### src/rtl/direction_queue.sv
// Keypad scan-code to direction decoder with a small request FIFO.
// One buffered direction is released per game-step tick; redundant and reversing requests are filtered.
module direction_queue #(
    parameter int         KEY_W         = 5,
    parameter int         DEPTH         = 4,
    parameter logic [4:0] CODE_UP       = 5'h09,
    parameter logic [4:0] CODE_DOWN     = 5'h11,
    parameter logic [4:0] CODE_LEFT     = 5'h0c,
    parameter logic [4:0] CODE_RIGHT    = 5'h0e,
    parameter logic [1:0] INIT_DIR      = 2'b00,
    parameter bit         ALLOW_REVERSE = 1'b0
) (
    input  logic                       clk,
    input  logic                       rst,
    input  logic [KEY_W-1:0]           keyCode,
    input  logic                       keyReady,
    input  logic                       tick,
    input  logic                       overflow_clr,
    output logic [1:0]                 direction,
    output logic                       dir_changed,
    output logic [$clog2(DEPTH+1)-1:0] pending,
    output logic                       overflow
);
    localparam int PW = $clog2(DEPTH);
    localparam int CW = $clog2(DEPTH + 1);
    localparam logic [CW-1:0] FULL_CNT = CW'(DEPTH);

    logic [1:0]    fifo [DEPTH];
    logic [PW-1:0] rd_ptr, wr_ptr, last_idx;
    logic          prev_ready, armed;
    logic          key_event, cand_vld, full, pop, push, accept, ovf_set, is_rev;
    logic [1:0]    cand, ref_dir;

    // armed stays low for the first clock after reset so a key held through reset is not an event
    assign key_event = keyReady & ~prev_ready & armed;

    always_comb begin
        cand_vld = 1'b1;
        cand     = 2'b00;
        if (keyCode == KEY_W'(CODE_UP))         cand = 2'b00;
        else if (keyCode == KEY_W'(CODE_DOWN))  cand = 2'b01;
        else if (keyCode == KEY_W'(CODE_RIGHT)) cand = 2'b10;
        else if (keyCode == KEY_W'(CODE_LEFT))  cand = 2'b11;
        else                                    cand_vld = 1'b0;
    end

    assign last_idx = wr_ptr - 1'b1;
    assign ref_dir  = (pending != '0) ? fifo[last_idx] : direction;
    assign is_rev   = (cand[1] == ref_dir[1]) && (cand[0] != ref_dir[0]);
    assign accept   = key_event && cand_vld && (cand != ref_dir) && (ALLOW_REVERSE || !is_rev);
    assign full     = (pending == FULL_CNT);
    assign pop      = tick && (pending != '0);
    assign push     = accept && (!full || pop);
    assign ovf_set  = accept && full && !pop;

    always_ff @(posedge clk or posedge rst) begin
        if (rst) begin
            prev_ready  <= 1'b0;
            armed       <= 1'b0;
            rd_ptr      <= '0;
            wr_ptr      <= '0;
            pending     <= '0;
            direction   <= INIT_DIR;
            dir_changed <= 1'b0;
            overflow    <= 1'b0;
        end else begin
            prev_ready  <= keyReady;
            armed       <= 1'b1;
            dir_changed <= 1'b0;
            if (push) wr_ptr <= wr_ptr + 1'b1;
            if (pop) begin
                rd_ptr      <= rd_ptr + 1'b1;
                direction   <= fifo[rd_ptr];
                dir_changed <= (fifo[rd_ptr] != direction);
            end
            case ({push, pop})
                2'b10:   pending <= pending + 1'b1;
                2'b01:   pending <= pending - 1'b1;
                default: pending <= pending;
            endcase
            // a new drop outranks a clear arriving in the same cycle
            if (ovf_set)           overflow <= 1'b1;
            else if (overflow_clr) overflow <= 1'b0;
        end
    end

    always_ff @(posedge clk) begin
        if (push) fifo[wr_ptr] <= cand;
    end

endmodule

### config.mk
export PLATFORM = ihp-sg13g2
export DESIGN_NAME = direction_queue
export DESIGN_NICKNAME = d
export VERILOG_FILES = /design/src/rtl/direction_queue.sv
export SDC_FILE = /design/constraint.sdc
export NUM_CORES = 1
export LEC_CHECK = 0
export ABC_AREA = 0
export BUFFER_PORTS_ARGS = -buffer_cell sg13g2_buf_2
export CORE_MARGIN = 20
export CORE_UTILIZATION = 29
export CTS_CLUSTER_SIZE = 6
export DETAILED_ROUTE_END_ITERATION = 8
export GPL_TIMING_DRIVEN = 1
export SLEW_MARGIN = 20
export SYNTH_ARGS = -nofsm -noshare
export SYNTH_HDL_FRONTEND = slang
export SYNTH_SLANG_ARGS = --single-unit
export TNS_END_PERCENT = 10
### constraint.sdc
create_clock -name clk -period 2.4 [get_ports clk]
set_input_delay 0.12 -clock clk [delete_from_list [all_inputs] [get_ports clk]]
set_output_delay 0.12 -clock clk [all_outputs]
set_load 0.02 [all_outputs]
* Yosys cells after proc, flatten, opt, wreduce, memory -nomap -nowiden *
Memory sizes are Yosys's and may differ from the RTL's.
Index checks and enable logic that the tools add are counted.

word-level totals
  register bits after elaboration = 13
  memory bits (writable) = 8
  input port bits = 10
  output and inout bits = 7
  logic and storage cells = 58
  memories = 1

memories
  memory  depth  width  rd ports  clocked after Yosys merged registers in  wr ports  RTL line  source
  fifo    4      2      2         0                                        1         28        logic [1:0] fifo [DEPTH];

operators by class
  add/subtract/negate cells = 5
  equality and inequality tests = 11
  mux-type cells = 15
  bitwise logic cells = 3
  reductions and logical operators = 15

operator list
  cell                   number
  $eq A5 B4 Y1 const B   3
  $mux W2                5
  $mux W1                9
  $logic_and A1 B1 Y1    8
  $pmux W3 S2            1
  $eq A5 B5 Y1 const B   1
  $add A2 B1 Y2 const B  2
  $ne A2 B2 Y1           2
  $reduce_bool A2 Y1     2
  $add A3 B1 Y3 const B  1
  $eq A3 B3 Y1 const B   1
  $logic_not A1 Y1       3
  $reduce_bool A3 Y1     1
  $sub A3 B1 Y3 const B  1
  $and A1 B1 Y1          2
  $eq A2 B1 Y1 const B   1
  $eq A2 B2 Y1 const B   1
  $sub A2 B1 Y2 const B  1
  $eq A1 B1 Y1           1
  $logic_or A1 B1 Y1     1
  $ne A1 B1 Y1           1
  $not A1 Y1             1

* Depth between registers and ports, before layout *
Gate-level depths: netlist of run 1.

  depth in word-level cells = 12
  depth in mapped cells = 6
  mapped depth without buffers = 6

* Worst setup path after synthesis of run 1 *
Ideal clock, no wire load.

  kind = flip-flop to flip-flop
  start = register pending[0]
  end = memory fifo[1][1]
  setup time = 0.119 ns
  arrival time = 1.311 ns
  data required time = 2.281 ns
  setup slack = 0.970 ns
  stages on the path, launching flop included = 7
  path buffers = 0
  period minus slack after synthesis = 1.430 ns
  cell sequence = dfrbpq_1 -> nor3_1 -> mux2_1 -> mux2_2 -> nor3_2 -> nand3b_1 -> mux2_1

between the ends
  longest elaborated chain between the ends = 9

RTL lines
  item                                                 RTL line  source
  start, declared                                      21        output logic [$clog2(DEPTH+1)-1:0] pending,
  start signal, assigned                               77        2'b10: pending <= pending + 1'b1;
  start signal, assigned                               78        2'b01: pending <= pending - 1'b1;
  start signal, assigned                               79        default: pending <= pending;
  $reduce_bool A3 Y1                                   48, 52
  $mux W2                                              48        assign ref_dir = (pending != '0) ? fifo[last_idx] : direction;
  $eq A1 B1 Y1 / $ne A1 B1 Y1 (equally long branches)  49        assign is_rev = (cand[1] == ref_dir[1]) && (cand[0] != ref_dir[0]);
  $logic_and A1 B1 Y1                                  49
  $logic_not A1 Y1                                     50        assign accept = key_event && cand_vld && (cand != ref_dir) && (ALLOW_REVERSE || !is_rev);
  $logic_and A1 B1 Y1                                  50
  $logic_and A1 B1 Y1 (*)                              53        assign push = accept && (!full || pop);
  $mux W1 (*)                                          88        if (push) fifo[wr_ptr] <= cand;
  $mux W1 (not written as such) (*)                    88
  end, declared                                        28

Mark *: on every way between the ends. The rest lies on a longest branch, timed or not.

* Worst setup path in the final report of run 1 *
  start = register wr_ptr[1]
  end = memory fifo[2][1]

between the ends
  longest elaborated chain between the ends = 10

RTL lines
  item                                                 RTL line  source
  start, declared                                      29        logic [PW-1:0] rd_ptr, wr_ptr, last_idx;
  start signal, assigned                               70        if (push) wr_ptr <= wr_ptr + 1'b1;
  $sub A2 B1 Y2                                        47        assign last_idx = wr_ptr - 1'b1;
  $mem_v2 Z4 W2                                        -
  $mux W2                                              48
  $eq A1 B1 Y1 / $ne A1 B1 Y1 (equally long branches)  49
  $logic_and A1 B1 Y1                                  49
  $logic_not A1 Y1                                     50
  $logic_and A1 B1 Y1                                  50
  $logic_and A1 B1 Y1                                  53
  $mux W1                                              88
  $mux W1 (not written as such)                        88

Several ways; a longest one is shown, not always the timed one.

==> results of run 1 <==
## through the flow
step	cell area, sq um	total power [mW]	cells	setup WS, ns
final	2270	0.896	128	0.799
after global placement	2160	0.736	119	0.807
after global routing	2270	0.930	128	0.669
after CTS	2250	0.900	127	0.782
after detailed placement	2160	0.739	119	0.810
after floorplan	2000	0.692	101	0.970
## sequential cells by signal (all words and copies together), names as in the netlist
| signal | cells |
|---|---|
| pending | 3 |
| overflow | 1 |
| fifo | 8 |
| direction | 2 |
| armed | 1 |
| dir_changed | 1 |
| prev_ready | 1 |
| rd_ptr | 2 |
| wr_ptr | 2 |
## worst max path at each step
stage / endpoint / slack, ns / cells after the start
after detailed placement: fifo[2][1] / 0.81 / 6
after global routing: fifo[2][1] / 0.67 / 6
after global placement: fifo[2][1] / 0.81 / 6
final: fifo[2][1] / 0.80 / 6
after CTS: fifo[2][1] / 0.78 / 6
after floorplan: fifo[1][1] / 0.97 / 6
## cell families (layout without fill, tap and decap cells)
group,after synthesis,in the layout
AND/OR/NAND/NOR,29,29
flip-flops,21,21
multiplexers,17,17
AO/OA/AOI/OAI,9,9
XOR/XNOR,9,9
buffers and inverters,7,34
other,1,9
## routing by layer
metal,vias to the layer above,wire (microns),track usage (%)
Metal1,411,-,-
Metal2,335,1820,8.62
Metal3,4,1350,5.12
Metal4,0,16,0
Metal5,-,0,0
## report_power, final
group          switching, mW  internal [mW]  total [mW]
Sequential            0.0357          0.533       0.569
Combinational         0.0682         0.0962       0.164
Clock                 0.0820         0.0805       0.163
## synthesized netlist by cell type
master	n
sg13g2_mux2_2	1
sg13g2_nor4_2	1
sg13g2_nand2_1	6
sg13g2_nand3b_1	2
sg13g2_nor3_2	1
sg13g2_or2_1	1
sg13g2_or4_1	1
sg13g2_nand3_1	4
sg13g2_dfrbpq_1	21
sg13g2_nor3_1	1
sg13g2_and3_1	1
sg13g2_nor2_1	3
sg13g2_tiehi	1
sg13g2_and2_1	1
sg13g2_nor4_1	3
sg13g2_o21ai_1	4
sg13g2_xnor2_1	7
sg13g2_nor2b_1	3
sg13g2_a21oi_1	4
sg13g2_a22oi_1	1
sg13g2_mux2_1	13
sg13g2_xor2_1	2
sg13g2_mux4_1	3
sg13g2_inv_1	7
sg13g2_nand2b_1	1
## placed cells by master (no fill, tap or decap), drive strengths merged, types with 2 or more instances in the layout
cell type and n:
a21oi 4, buf 23, dfrbpq 21, inv 10, mux2 14, mux4 3
nand2 6, nand3 4, nand3b 2, nor2 3, nor2b 3, nor3 2
nor4 4, o21ai 4, tiehi 9, xnor2 7, xor2 2
## critical path: cells and delay by family, from the launching register on
kind / cells / cell delay (ns)
flops: 1 / 0.28
mux: 4 / 0.79
simple gates: 2 / 0.42
## cell type report
class                           instances  area [sq um]
Fill cell                             389          3900
Timing Repair Buffer                   19           176
Multi-Input combinational cell         64           873
Inverter                                7          38.1
Clock inverter                          3          16.3
Clock buffer                            5          72.6
Sequential cell                        21          1030
Tie cell                                9          65.3
==> impl_metrics.toml, run 1 <==
[clocking]
cts_hold_buf = 0
clock_sinks = 21
clk_path_buf_depth = 2
cts_max_level = 2
numCtsBuffers = 5
cts_resized = 0
cts_root_buf = "sg13g2_buf_4"
clk_latency_ns = 0.19
postCtsSetupRepairBufs = 0
cts.reportedPaths.clkPinSlew_ns = 0.05
clock_tree_from_tritoncts = "built"

[synth]
synth_largest_area_cell = "sg13g2_dfrbpq_1"
synth_simple_gate_area_share_pct = 14.8
synth_xor_area_share_pct = 6.71
synthCells = 93
netlist_area_pre_place_sq_um = 1950
synth.ff_latch_count = 21
share_of_the_synthesized_area_in_the_top_cell_type_pct = 52.8
avgSynthCellArea_sq_um = 20.9
netlist_top_cells_area = "sg13g2_dfrbpq_1, sg13g2_mux2_1, sg13g2_mux4_1"
yosysWarningCount = 1
mux_contribution_to_synthesized_area_pct = 19.0
combinational_family_with_the_most_area_after_synthesis = "multiplexers"
post_synth_num_cell_types = 25
synth_compound_gate_area_share_pct = 4.29
synth.yosys.seq_area_share_pct = 52.8

[floorplanning]
std_cell_rows = 20
dieHeight_microns = 122
die_w_microns = 122
fp.coreArea_sq_um = 6170
tap_cells = 0
start_util_pct = 31.6
num_ports = 17
design.die.area_sq_um = 14900

[outcome]
status = "finished, final reports clean"

[critical_path]
cp.required_ns = 2.48
crit_slowest_cell = "sg13g2_dfrbpq_1"
data_arrival_time_of_the_worst_path_ns = 1.68
timing.critical_path.from_type = "register"
r2r.worst_path.cells = 6
crit_path_cell_trace = "mux4_1 > mux2_1 > mux2_2 > nor3_2 > nand3b_1 > mux2_1"
regToRegEndpoint = "fifo[2][1]"
critical-path-top-cell-by-count = "sg13g2_mux2_1"
regToRegSetupSlack_ns = 0.80
critPathMaxFanout = 6
crit_path_end_kind = "register"
critical-path-max-stage-delay_ns = 0.28
critPathLaunch = "wr_ptr[1]"
critical_path.reg2reg.startpoint = "wr_ptr[1]"
path_class = "register to register"

[timing]
fin_crit_ns = 1.60
hold_viol_final = 0
tns_ns = 0
finClkSkew_ns = 0.00422
period_share_pct = 66.7
final.hold.worst_slack_ns = 0.0738
grt_setup_unrepaired = "no"
worst_slew_pin_slew_ns = 0.380
slew_viol_final = 0
finalSetupViolations = 0
max-slew-margin-rel_pct = 84.8
fmax_mhz = 625
drv_fanout = 0

[hold_path]
whs_path_depth = 2
holdCritPathClass = "primary input to register"
holdPathEnd = "overflow"
worst_hold_startpoint = "overflow_clr"

[global_route]
via_count_of_the_first_global_routing_pass = 810
antenna_found_initial = 0
groute.usage.overall_pct = 3.33
grt_max_degree = 9
gr-total-overflow = 0
grt_pass1_wl_mm = 5.09

[drt]
vias_per_cell = 5.86
drt_first_pass_iters = 3
final_routed_drc_violation_total = 0
dr_total_vias = 750
wl_per_cell_microns = 24.8
route.antenna.remaining_nets = 0
finalWirelength_mm = 3.18
dr.first_iter.drc_count = 47

[place]
port_buffers = 16
gpl.final_weighted_congestion = 0.498
detailed_place_hpwl_mm = 2.47

[cells_and_area]
finalNetCount = 137
drive_gt1_share_pct = 18.8
finalCoreUtilization_pct = 36.8
diode_count = 0
flow.area_growth_from_synthesis_pct = 16.6

[pwr]
worst_ir_drop_on_vdd_mv = 2.37
power_density_over_the_cells_nw_per_um2 = 395
total_leakage_power_nw = 254

[job]
max_cap_violations = 0
No activity file was read; power rests on OpenSTA's default activity.
==> run 2: changes to the inputs <==
==> constraint.sdc (replaced) <==
create_clock -name clk -period 1.6 [get_ports clk]
set_input_delay 0.08 -clock clk [delete_from_list [all_inputs] [get_ports clk]]
set_output_delay 0.08 -clock clk [all_outputs]
set_load 0.02 [all_outputs]
==> run 2 against run 1 <==
Net effect: sequential power grew 49%; non-clock buffer count grew 4; cell count grew 3.1%; setup slack lost 0.67 ns; critical path depth is the same; clock power grew 50%; die area is the same; via count grew 2.7%; critical path type unchanged; largest power group unchanged; highest routed layer unchanged.
==> impl_metrics.toml, run 2 (synthesized netlist as in run 1, its figures left out) <==
[floorplanning]
dieHeight_microns = 122
std_cell_rows = 20
design.die.area_sq_um = 14900
fp.coreArea_sq_um = 6170
tap_cells = 0
num_ports = 17
die_w_microns = 122
start_util_pct = 31.6

[clocking]
cts_max_level = 2
clock_tree_from_tritoncts = "built"
clk_latency_ns = 0.19
clk_path_buf_depth = 2
postCtsSetupRepairBufs = 0
clock_sinks = 21
numCtsBuffers = 5
cts.reportedPaths.clkPinSlew_ns = 0.04
cts_root_buf = "sg13g2_buf_4"

[drt]
final_routed_drc_violation_total = 0
vias_per_cell = 5.83
metal3WireLength_mm = 1.40
wl_per_cell_microns = 22.9
dr.first_iter.drc_count = 24
dr_total_vias = 770
route.layer.metal2.wl_mm = 1.60
amount_of_wire_on_metal4_after_detailed_routing_microns = 27
drt_first_pass_iters = 4
route.antenna.remaining_nets = 0
finalWirelength_mm = 3.02

[critical_path]
timing.critical_path.from_type = "register"
critical-path-max-stage-delay_ns = 0.26
critical_path.top_delay_family = "multiplexers"
worstSetupPathDepth = 6
regToRegSetupSlack_ns = 0.13
critical-path-top-cell-by-count = "sg13g2_mux2_1"
critPathMaxFanout = 6
cp.required_ns = 1.67
crit_slowest_cell = "sg13g2_dfrbpq_1"
crit_path_cell_trace = "mux4_1 > mux2_1 > mux2_2 > nor3_2 > nand3b_1 > mux2_1"
critical_path.reg2reg.startpoint = "wr_ptr[1]"
critPathLaunch = "wr_ptr[1]"
regToRegEndpoint = "fifo[2][0]"
r2r.worst_path.cells = 6
crit_path_end_kind = "register"
cp-endpoint = "fifo[2][0]"
cp_bufs_invs = 0
data_arrival_time_of_the_worst_path_ns = 1.54
path_class = "register to register"

[pwr]
total_leakage_power_nw = 252
worst_ir_drop_on_vdd_mv = 3.22
power_density_over_the_cells_nw_per_um2 = 583

[cells_and_area]
instances_no_fill = 132
regMostFlops = "fifo"
flow.area_growth_from_synthesis_pct = 18.1
largest_register_ff_count = 8
filler_cell_count = 389
final_cell_mix = "sg13g2_dfrbpq_1, sg13g2_buf_2, sg13g2_mux2_1"
mostFrequentLayoutCell = "sg13g2_dfrbpq_1"
drive_gt1_share_pct = 18.2
diode_count = 0
finalNetCount = 141
largest_registers = "fifo (8), pending (3)"

[timing]
tns_ns = 0
hold_viol_final = 0
finClkSkew_ns = 0.00554
fin_crit_ns = 1.47
fmax_mhz = 680
max-slew-margin-rel_pct = 90.1
period_share_pct = 91.9
drv_fanout = 0
slew_viol_final = 0
finalSetupViolations = 0
grt_setup_unrepaired = "no"
worst_slew_pin_slew_ns = 0.248

[place]
port_buffers = 16
place_inst = 123
gpl.final_weighted_congestion = 0.494
detailed_place_hpwl_mm = 2.38

[outcome]
status = "finished, final reports clean"

[global_route]
grt_pass1_wl_mm = 4.96
gr-total-overflow = 0
via_count_of_the_first_global_routing_pass = 819
groute.usage.overall_pct = 3.23
grt_max_degree = 9
antenna_found_initial = 0

[job]
max_cap_violations = 0

[hold_path]
holdCritPathClass = "primary input to register"
-- run 2: cell count changes in the layout (fill, tap and decap cells not counted) --
cell	delta
sg13g2_buf_1	+4
-- run 2: worst min-delay path by stage --
stage,from,endpoint,depth (start not counted)
floorplan,keyReady,prev_ready,0
global placement,keyReady,prev_ready,1
detailed placement,keyReady,prev_ready,1
CTS,overflow_clr,overflow,2
global route,overflow_clr,overflow,2
finish,overflow_clr,overflow,2
-- run 2: cell type report --
type	instances	area, sq um	area share [%]
Timing Repair Buffer	23	205	8.92
Sequential cell	21	1030	44.8
Multi-Input combinational cell	64	873	38.0
Tie cell	9	65.3	2.84
Inverter	7	38.1	1.66
Clock buffer	5	72.6	3.16
Clock inverter	3	16.3	0.710
-- run 2: layer usage --
layer	part of all wire (%)	GRT usage [%]
Metal3	46	5.15
Metal2	53	8.13
Metal4	0.89	0
Metal5	0	0
-- run 2: where the power goes --
group / internal, mW / switching, mW
Sequential: 0.800 / 0.0501
Clock: 0.121 / 0.123
Combinational: 0.144 / 0.103
-- run 2: per-stage QoR --
stage          hold slack, ns  area, sq um  setup slack [ns]  utilization [%]  total power, mW
2_1_floorplan           0.112         2000             0.170                -             1.04
4_1_cts                0.0280         2300             0.133             37.3             1.35
6_report               0.0353         2300             0.130             37.3             1.34
3_3_place_gp            0.178         2190             0.171             35.6             1.10
3_5_place_dp            0.182         2190             0.156             35.6             1.10
5_1_grt                0.0404         2300            0.0204             37.3             1.40
-- run 2: what timing repair did --
action	in CTS	in global routing
hold endpoints to repair	1	0
hold buffers	1	0
resized for setup	0	0
endpoints found under the setup margin	0	0
-- run 2: worst reg2reg max path: stages, from the launching register on --
cell and delay [ns]:
sg13g2_dfrbpq_1 0.26, sg13g2_mux4_1 0.26, sg13g2_mux2_1 0.15, sg13g2_mux2_2 0.18
sg13g2_nor3_2 0.15, sg13g2_nand3b_1 0.18, sg13g2_mux2_1 0.17
==> run 3: changes to the inputs <==
==> constraint.sdc (replaced) <==
create_clock -name clk -period 1.6 [get_ports clk]
set_input_delay 0.24 -clock clk [delete_from_list [all_inputs] [get_ports clk]]
set_output_delay 0.24 -clock clk [all_outputs]
set_load 0.02 [all_outputs]
==> run 3 against run 2 <==
Net effect: sequential power barely moved; clock-buffer cell count did not move; total power fell by 0.43%; register-to-register slack barely moved; via count fell by 1.3%; setup slack got worse by 0.0065 ns; clock skew barely moved; non-clock buffer count fell by 1; flip-flop and latch count did not move.
==> impl_metrics.toml, run 3 (synthesized netlist as in run 1, its figures left out) <==
[outcome]
status = "finished, final reports clean"

[floorplanning]
num_ports = 17
std_cell_rows = 20
fp.coreArea_sq_um = 6170
die_w_microns = 122
dieHeight_microns = 122
start_util_pct = 31.6
design.die.area_sq_um = 14900
tap_cells = 0

[clocking]
cts_hold_buf = 0
postCtsSetupRepairBufs = 0
numCtsBuffers = 5
clock_tree_from_tritoncts = "built"
cts_max_level = 2
cts_resized = 0
clk_latency_ns = 0.19
clock_sinks = 21
clk_path_buf_depth = 2
cts.reportedPaths.clkPinSlew_ns = 0.04
cts_root_buf = "sg13g2_buf_4"

[pwr]
net_switching_power_mw = 0.271
worst_ir_drop_on_vdd_mv = 4.25
power_density_over_the_cells_nw_per_um2 = 585
power.share.sequential_pct = 63.7
power_frac_clock_pct = 18.1
fin_total_pwr_mw = 1.33
pwr-share-comb_pct = 18.2
intPower_mw = 1.06
power_switching_share_pct = 20.3
total_leakage_power_nw = 252

[place]
gpl.final_weighted_congestion = 0.494
dpl_worst_slack_ns = 0.151
port_buffers = 16
detailed_place_hpwl_mm = 2.45

[critical_path]
critPathMaxFanout = 6
critical-path-top-cell-by-count = "sg13g2_mux2_1"
crit_slowest_cell = "sg13g2_dfrbpq_1"
cp.required_ns = 1.67
critical-path-max-stage-delay_ns = 0.27
crit_path_cell_trace = "mux4_1 > mux2_1 > mux2_2 > nor3_2 > nand3b_1 > mux2_1"
crit_path_end_kind = "register"
timing.critical_path.from_type = "register"
path_class = "register to register"
data_arrival_time_of_the_worst_path_ns = 1.55

[cells_and_area]
drive_gt1_share_pct = 18.3
finalNetCount = 140
largest_register_ff_count = 8
largest_registers = "fifo (8), pending (3)"
diode_count = 0
final_cell_mix = "sg13g2_dfrbpq_1, sg13g2_buf_2, sg13g2_mux2_1"
flow.area_growth_from_synthesis_pct = 17.2
filler_cell_count = 392
mostFrequentLayoutCell = "sg13g2_dfrbpq_1"
regMostFlops = "fifo"

[global_route]
grt_max_degree = 9
groute.usage.overall_pct = 3.40
gr-total-overflow = 0
antenna_found_initial = 0
grt_pass1_wl_mm = 5.34
via_count_of_the_first_global_routing_pass = 858

[timing]
period_share_pct = 92.3
finClkSkew_ns = 0.00566
tns_ns = 0
fin_crit_ns = 1.48
fmax_mhz = 677
drv_fanout = 0
timing.final.ws_setup_ns = 0.124
max-slew-margin-rel_pct = 89.9
worst_slew_pin_slew_ns = 0.252
final.hold.worst_slack_ns = 0.142
hold_viol_final = 0
grt_setup_unrepaired = "no"
finalSetupViolations = 0
slew_viol_final = 0

[hold_path]
holdCritPathClass = "primary input to register"

[drt]
wl_per_cell_microns = 23.5
finalWirelength_mm = 3.08
final_routed_drc_violation_total = 0
dr.first_iter.drc_count = 58
dr_total_vias = 760
route.antenna.remaining_nets = 0
drt_first_pass_iters = 4
vias_per_cell = 5.80

[job]
max_cap_violations = 0
run 3: cell count changes in the layout (fill, tap and decap cells not counted):
cell                  before  now
sg13g2_dlygate4sd3_1       1    0
run 3: per-layer routing:
layer | track usage [%] | routed length, microns
Metal2 | 8.98 | 1730
Metal3 | 5.10 | 1320
Metal4 | 0 | 40
Metal5 | 0 | 0
run 3: critical path, delay by kind of cell (launching register included):
kind             cells  cell delay, ns
multiplexers         4            0.76
AND/OR/NAND/NOR      2            0.33
flip-flops           1            0.27
run 3: worst paths after layout:
kind                                 from          to  slack (ns)  cells past startpoint
worst max-delay path            wr_ptr[1]  fifo[2][0]        0.12                      6
worst min-delay path             keyReady  prev_ready        0.14                      1
worst max register to register  wr_ptr[1]  fifo[2][0]        0.12                      6
worst min register to register   overflow    overflow        0.31                      2
max in group asynchronous             rst   rd_ptr[1]        0.94                      3
min in group asynchronous             rst    overflow        0.36                      2
run 3: power by group through the flow:
| stage | registers (mW) | logic [mW] | clock network [mW] |
|---|---|---|---|
| after floorplan | 0.875 | 0.163 | 0 |
| after global placement | 0.858 | 0.242 | 0 |
| after detailed placement | 0.860 | 0.244 | 0 |
| after CTS | 0.851 | 0.245 | 0.249 |
| after global routing | 0.857 | 0.266 | 0.275 |
| final | 0.850 | 0.243 | 0.242 |
run 3: final cells by class:
cell class | count | area, sq um | share of cell area, %
Clock inverter | 3 | 16.3 | 0.715
Timing Repair Buffer | 22 | 189 | 8.27
Clock buffer | 5 | 72.6 | 3.18
Multi-Input combinational cell | 64 | 873 | 38.2
Inverter | 7 | 38.1 | 1.67
Tie cell | 9 | 65.3 | 2.86
Sequential cell | 21 | 1030 | 45.1
run 3: metrics by stage:
step | area [sq um] | util, % | instances
floorplan | 2000 | - | 101
global placement | 2190 | 35.6 | 123
detailed placement | 2190 | 35.6 | 123
CTS | 2280 | 37.0 | 131
global route | 2280 | 37.0 | 131
finish | 2280 | 37.0 | 131
